$ cat src/rtl/data_hs_rx_ctl.sv
// HS receive controller for one D-PHY data lane: leader hunt, LSB-first byte
// assembly, 32-bit PPI word packing, LP-stop flush and SoT error reporting.
//
// Ports:
//   clk, rst         clock, synchronous active-high reset
//   hs_rx_en         rising edge arms reception, low level aborts
//   lp_stop          LP-11 seen on the lane, ends the burst
//   hs_bit_valid     qualifies hs_bit
//   hs_bit           deserialized HS line bit
//   rx_data_hs       received word, byte0 in [7:0]
//   rx_valid_hs      per-byte valid pulse
//   rx_active_hs     burst in progress
//   rx_sync_hs       sync found pulse
//   err_sot_hs       sync accepted with one bit error
//   err_sot_sync_hs  sync timeout pulse
//   rx_byte_cnt      bytes delivered in the current burst (saturating)
module data_hs_rx_ctl #(
  parameter logic [7:0]  SYNC_PATTERN = 8'hB8,
  parameter int unsigned SYNC_TIMEOUT = 64,
  parameter int unsigned ERR_TOL      = 1
) (
  input  logic        clk,
  input  logic        rst,
  input  logic        hs_rx_en,
  input  logic        lp_stop,
  input  logic        hs_bit_valid,
  input  logic        hs_bit,
  output logic [31:0] rx_data_hs,
  output logic [3:0]  rx_valid_hs,
  output logic        rx_active_hs,
  output logic        rx_sync_hs,
  output logic        err_sot_hs,
  output logic        err_sot_sync_hs,
  output logic [15:0] rx_byte_cnt
);

  typedef enum logic [1:0] {
    IDLE,
    SYNC_HUNT,
    RECEIVE,
    ERR_WAIT
  } state_e;

  state_e      state_q;
  logic        en_q;
  logic [7:0]  sh_q;
  logic [9:0]  to_cnt_q;
  logic [2:0]  bit_cnt_q;
  logic [1:0]  byte_idx_q;
  logic [7:0]  byte_q;
  logic [31:0] word_q;
  logic [31:0] data_q;
  logic [3:0]  valid_q;
  logic        active_q;
  logic        sync_q;
  logic        err_q;
  logic        tmo_q;
  logic [15:0] cnt_q;

  logic [7:0]  win_d;
  logic [7:0]  byte_d;
  logic [9:0]  to_cnt_d;
  logic [3:0]  dist_d;
  logic        match_d;
  logic [3:0]  fmask_d;
  logic [31:0] fdata_d;

  function automatic logic [15:0] sat_add(
    input logic [15:0] a,
    input logic [2:0]  n
  );
    logic [16:0] s;
    s = {1'b0, a} + {14'd0, n};
    return s[16] ? 16'hFFFF : s[15:0];
  endfunction

  assign win_d    = {hs_bit, sh_q[7:1]};
  assign byte_d   = {hs_bit, byte_q[7:1]};
  assign to_cnt_d = to_cnt_q + 10'd1;
  assign match_d  = (dist_d <= 4'(ERR_TOL));

  always_comb begin
    dist_d = '0;
    for (int i = 0; i < 8; i++) begin
      dist_d = dist_d + {3'd0, win_d[i] ^ SYNC_PATTERN[i]};
    end
  end

  // Only completed bytes are flushed; the rest read as zero.
  always_comb begin
    fmask_d = 4'b0000;
    case (byte_idx_q)
      2'd1:    fmask_d = 4'b0001;
      2'd2:    fmask_d = 4'b0011;
      2'd3:    fmask_d = 4'b0111;
      default: fmask_d = 4'b0000;
    endcase
  end

  always_comb begin
    fdata_d = '0;
    for (int i = 0; i < 4; i++) begin
      fdata_d[8*i +: 8] = fmask_d[i] ? word_q[8*i +: 8] : 8'h00;
    end
  end

  always_ff @(posedge clk) begin
    if (rst) begin
      state_q    <= IDLE;
      en_q       <= 1'b0;
      sh_q       <= 8'hFF;
      to_cnt_q   <= '0;
      bit_cnt_q  <= '0;
      byte_idx_q <= '0;
      byte_q     <= '0;
      word_q     <= '0;
      data_q     <= '0;
      valid_q    <= '0;
      active_q   <= 1'b0;
      sync_q     <= 1'b0;
      err_q      <= 1'b0;
      tmo_q      <= 1'b0;
      cnt_q      <= '0;
    end else begin
      en_q    <= hs_rx_en;
      valid_q <= '0;
      sync_q  <= 1'b0;
      err_q   <= 1'b0;
      tmo_q   <= 1'b0;
      if (state_q == IDLE) begin
        if (hs_rx_en && !en_q) begin
          state_q  <= SYNC_HUNT;
          sh_q     <= 8'hFF;
          to_cnt_q <= '0;
          cnt_q    <= '0;
        end
      end else if (!hs_rx_en) begin
        // Abort: drop partial data, keep the byte count.
        state_q    <= IDLE;
        active_q   <= 1'b0;
        bit_cnt_q  <= '0;
        byte_idx_q <= '0;
      end else begin
        case (state_q)
          SYNC_HUNT: begin
            if (lp_stop) begin
              state_q <= IDLE;
            end else if (hs_bit_valid) begin
              sh_q <= win_d;
              if (match_d) begin
                state_q    <= RECEIVE;
                sync_q     <= 1'b1;
                err_q      <= (dist_d != 4'd0);
                active_q   <= 1'b1;
                bit_cnt_q  <= '0;
                byte_idx_q <= '0;
              end else begin
                to_cnt_q <= to_cnt_d;
                if (to_cnt_d == 10'(SYNC_TIMEOUT)) begin
                  tmo_q   <= 1'b1;
                  state_q <= ERR_WAIT;
                end
              end
            end
          end
          RECEIVE: begin
            if (lp_stop) begin
              if (byte_idx_q != 2'd0) begin
                valid_q <= fmask_d;
                data_q  <= fdata_d;
                cnt_q   <= sat_add(cnt_q, {1'b0, byte_idx_q});
              end
              state_q    <= IDLE;
              active_q   <= 1'b0;
              bit_cnt_q  <= '0;
              byte_idx_q <= '0;
            end else if (hs_bit_valid) begin
              byte_q    <= byte_d;
              bit_cnt_q <= bit_cnt_q + 3'd1;
              if (bit_cnt_q == 3'd7) begin
                word_q[8*byte_idx_q +: 8] <= byte_d;
                byte_idx_q <= byte_idx_q + 2'd1;
                if (byte_idx_q == 2'd3) begin
                  data_q  <= {byte_d, word_q[23:0]};
                  valid_q <= 4'b1111;
                  cnt_q   <= sat_add(cnt_q, 3'd4);
                end
              end
            end
          end
          ERR_WAIT: begin
            if (lp_stop) begin
              state_q <= IDLE;
            end
          end
          default: state_q <= IDLE;
        endcase
      end
    end
  end

  assign rx_data_hs      = data_q;
  assign rx_valid_hs     = valid_q;
  assign rx_active_hs    = active_q;
  assign rx_sync_hs      = sync_q;
  assign err_sot_hs      = err_q;
  assign err_sot_sync_hs = tmo_q;
  assign rx_byte_cnt     = cnt_q;

endmodule

$ cat config.mk
export PLATFORM = asap7
export DESIGN_NAME = data_hs_rx_ctl
export DESIGN_NICKNAME = d
export VERILOG_FILES = /design/src/rtl/data_hs_rx_ctl.sv
export SDC_FILE = /design/constraint.sdc
export NUM_CORES = 1
export LEC_CHECK = 0
export BUFFER_PORTS_ARGS = -buffer_cell BUFx2_ASAP7_75t_R
export CELL_PAD_IN_SITES_DETAIL_PLACEMENT = 0
export CELL_PAD_IN_SITES_GLOBAL_PLACEMENT = 1
export CORE_ASPECT_RATIO = 0.7
export CORE_MARGIN = 1
export CORE_UTILIZATION = 41
export CORNER = TC
export DETAILED_ROUTE_END_ITERATION = 8
export PLACE_DENSITY = 0.69
export SYNTH_ARGS = -nofsm -noshare
export SYNTH_HDL_FRONTEND = slang
export SYNTH_SLANG_ARGS = --single-unit
$ cat constraint.sdc
# times in ps, capacitances in fF
create_clock -name clk -period 1090 [get_ports clk]
set_input_delay 163.5 -clock clk [delete_from_list [all_inputs] [get_ports clk]]
set_output_delay 163.5 -clock clk [all_outputs]
set_load 0.5 [all_outputs]
==> flow_summary.json <==
{
  "crit_type": "flop to flop",
  "cp_slowest_stage_delay_ps": 76,
  "diodes": 0,
  "syn_to_final_growth_pct": 8.548,
  "ant_nets": 0,
  "cp.depth": 10,
  "slowest_stage": "DFFHQNx1",
  "post_drt_wl_per_cell_microns": 2.132,
  "cts_resized": 0,
  "initial_utilization_pct": 41.60,
  "chipHeight_microns": 13.46,
  "p_per_area_nw_per_um2": 2530,
  "path_clk_slew_ps": 36,
  "worstSetupEndpointType": "flop",
  "synth_cells": 591,
  "cp.arrival_ps": 549,
  "layout.nets": 639,
  "ys_async_sr_fraction_pct": 0,
  "top_usage_layer": "M2",
  "io_buffers": 61,
  "first_pass_iters": 3,
  "gp_congestion": 0.5628,
  "r2r_start": "sh_q[2]",
  "yosysSeqAreaShare_pct": 42.46,
  "m2_usage_pct": 19.75,
  "synth_comb_area_leader": "compound AO/OA/AOI/OAI gates",
  "synth_most_common_cell": "DFFHQNx1",
  "wirelength_microns": 1531,
  "crit_top_cell": "FAx1",
  "cts_tree": "done",
  "dieArea_sq_um": 247.3,
  "vias": 5274,
  "synth_nets": 601,
  "synthAdderAreaFrac_pct": 1.061,
  "synth_cell_types": 35,
  "crit_end": "to_cnt_q[9]",
  "crit_required_ps": 1146,
  "ys_ff_latch": 112,
  "skew_ps": 6.437,
  "drc": 0,
  "post-cts-setup-buffers": 0,
  "cts_inserted_buffers": 9,
  "clk_latency_ps": 71,
  "synth.largest_area_cell": "DFFHQNx1",
  "run_status": "completed",
  "min-delay-start": "rx_data_hs[17]",
  "htreeDepth": 3,
  "ys_top_cells_by_area": "DFFHQNx1 42%, OA211x2 6.1%, NAND2x1 5.3%",
  "setup_viol": 0,
  "cpLargestDelayFamily": "adder cells",
  "fmax_ghz": 2.026,
  "globalRouteOverflowTotal": 0,
  "synthTopCellsByCount": "112 x DFFHQNx1, 90 x INVx1, 47 x NAND2x1",
  "syn_avg_cell_area_sq_um": 0.1302,
  "synth.top_cell.area_share_pct": 42.46,
  "grt_max_degree": 44,
  "crit_chain": "FAx1 > INVx1 > FAx1 > INVx1 > FAx1 > AOI21x1 > AO211x2 > OR5x1 > OR4x1 > OAI21x1",
  "drv_cap": 0,
  "synth_compound_area_share_pct": 24.62,
  "holdCritPathClass": "flop to flop",
  "final_util_pct": 45.15,
  "synth_flop_cell": "DFFHQNx1",
  "use_m3_pct": 13.43,
  "ios": 62,
  "cts.sinks": 112,
  "cp-startpoint": "sh_q[2]",
  "fp.dieW_microns": 18.37,
  "r2r_slack_ps": 596,
  "synth_warnings": 1,
  "crit_buf_inv": 2,
  "path_max_fanout": 12,
  "synthSimpleGateAreaFrac_pct": 21.30,
  "via_per_inst": 7.345,
  "num_rows": 42,
  "p_leak_nw": 77.73,
  "postCtsHoldBufs": 0,
  "grtUsagem4_pct": 2.254,
  "rsz0062_at_grt": "false",
  "clk_path_buf_depth": 2,
  "rr_worst_depth": 10,
  "synthXorXnorAreaFrac_pct": 1.459,
  "relSlewSlack_pct": 42.55,
  "startpoint_type": "flop",
  "timing.setup.tns_ps": 0,
  "core_sq_um": 184.9,
  "slew_viol_final": 0,
  "grt_pass1_vias": 4882,
  "rr_endpoint": "to_cnt_q[9]",
  "timing.final.crit_period_ps": 493.5,
  "finalHoldViolCount": 0,
  "hpwlAfterDp_microns": 1084,
  "syn_area_sq_um": 76.92,
  "finalCritPeriodShare_pct": 45.28,
  "ir_worst_vdd_uv": 885.0,
  "grt_usage_pct": 7.608,
  "cts_root_buf": "BUFx4",
  "worst_slew_pin_slew_ps": 183.9,
  "drive_above_1_share_pct": 29.18,
  "drt_iter0_drc": 108,
  "grt_pass1_wl_microns": 2439
}
-- cell families (layout without fill, tap and decap cells) --
family                     count (synthesis)  count (layout)
AOI/OAI and AO/OA                        161             161
adders and majority gates                  4               4
DFF                                      112             112
buffers and inverters                    126             169
and+or+nand+nor                          181             181
xor gates and xnor gates                   7               7
-- report_power, final --
group	total, W	switching [W]	leakage, nW	internal [W]
logic	0.0000122	0.00000860	50.4	0.00000353
registers	0.000122	0.000000649	24.5	0.000121
clock network	0.0000775	0.0000458	2.90	0.0000317
-- through the flow --
| stage | instance area [sq um] | setup WS (ps) | cells | hold slack (ps) | power [W] |
|---|---|---|---|---|---|
| final | 83.50 | 596.5 | 718 | 51.85 | 0.0002112 |
| after global routing | 83.50 | 576.7 | 718 | 53.35 | 0.0002161 |
| after CTS | 83.50 | 600.3 | 718 | 51.54 | 0.0002124 |
| after detailed placement | 80.90 | 554.6 | 702 | 52.56 | 0.0001392 |
| after global placement | 80.90 | 564.4 | 702 | 52.70 | 0.0001392 |
| after floorplan | 76.92 | 636.2 | 591 | 50.92 | 0.0001378 |
-- worst min-delay path by stage --
stage,end,slack [ps],cells past startpoint
detailed placement,rx_data_hs[23],53,1
floorplan,rx_data_hs[10],51,1
finish,rx_data_hs[17],52,1
global route,rx_data_hs[1],53,1
CTS,rx_data_hs[7],52,1
global placement,rx_data_hs[0],53,1
-- sequential cells by signal (all words and copies together) (netlist names) --
signal,cells
rx_data_hs,32
word_q,24
rx_byte_cnt,16
to_cnt_q,10
byte_q,7
sh_q,7
rx_valid_hs,4
bit_cnt_q,3
byte_idx_q,2
state_q,2
en_q,1
err_sot_hs,1
err_sot_sync_hs,1
rx_active_hs,1
rx_sync_hs,1
-- cells in the final DEF, fill, tap and decap left out, types with 2 or more instances in the layout --
cell and count:
FAx1 4, OR3x1 43, OAI22x1 25, AND5x1 2, OA211x2 40, AO21x1 31
DFFHQNx1 112, OA31x2 2, AND3x1 16, BUFx2 61, AOI221x1 3, OAI21x1 17
NOR2x1 24, NAND2x1 47, AND2x2 15, XOR2x2 3, XNOR2x2 4, AO32x1 2
AOI21x1 9, BUFx4 9, OR4x1 17, OR5x1 4, NAND2x2 2, OR2x2 10
INVx1 90, OA21x2 27
-- metal layers --
layer	vias up	wire length [microns]
M6	0	0
M3	270	661
M2	2882	731
M5	0	37
M1	2077	-
M7	-	0
M4	45	102
-- cell type report --
class / count / area [sq um]
Fill cell: 948 / 101.4
Multi-Input combinational cell: 353 / 37.27
Sequential cell: 112 / 32.66
Timing Repair Buffer: 62 / 4.534
Inverter: 91 / 3.995
Tap cell: 84 / 2.449
Clock buffer: 11 / 1.560
Clock inverter: 5 / 1.035
Power figures use the tool's default switching activity.
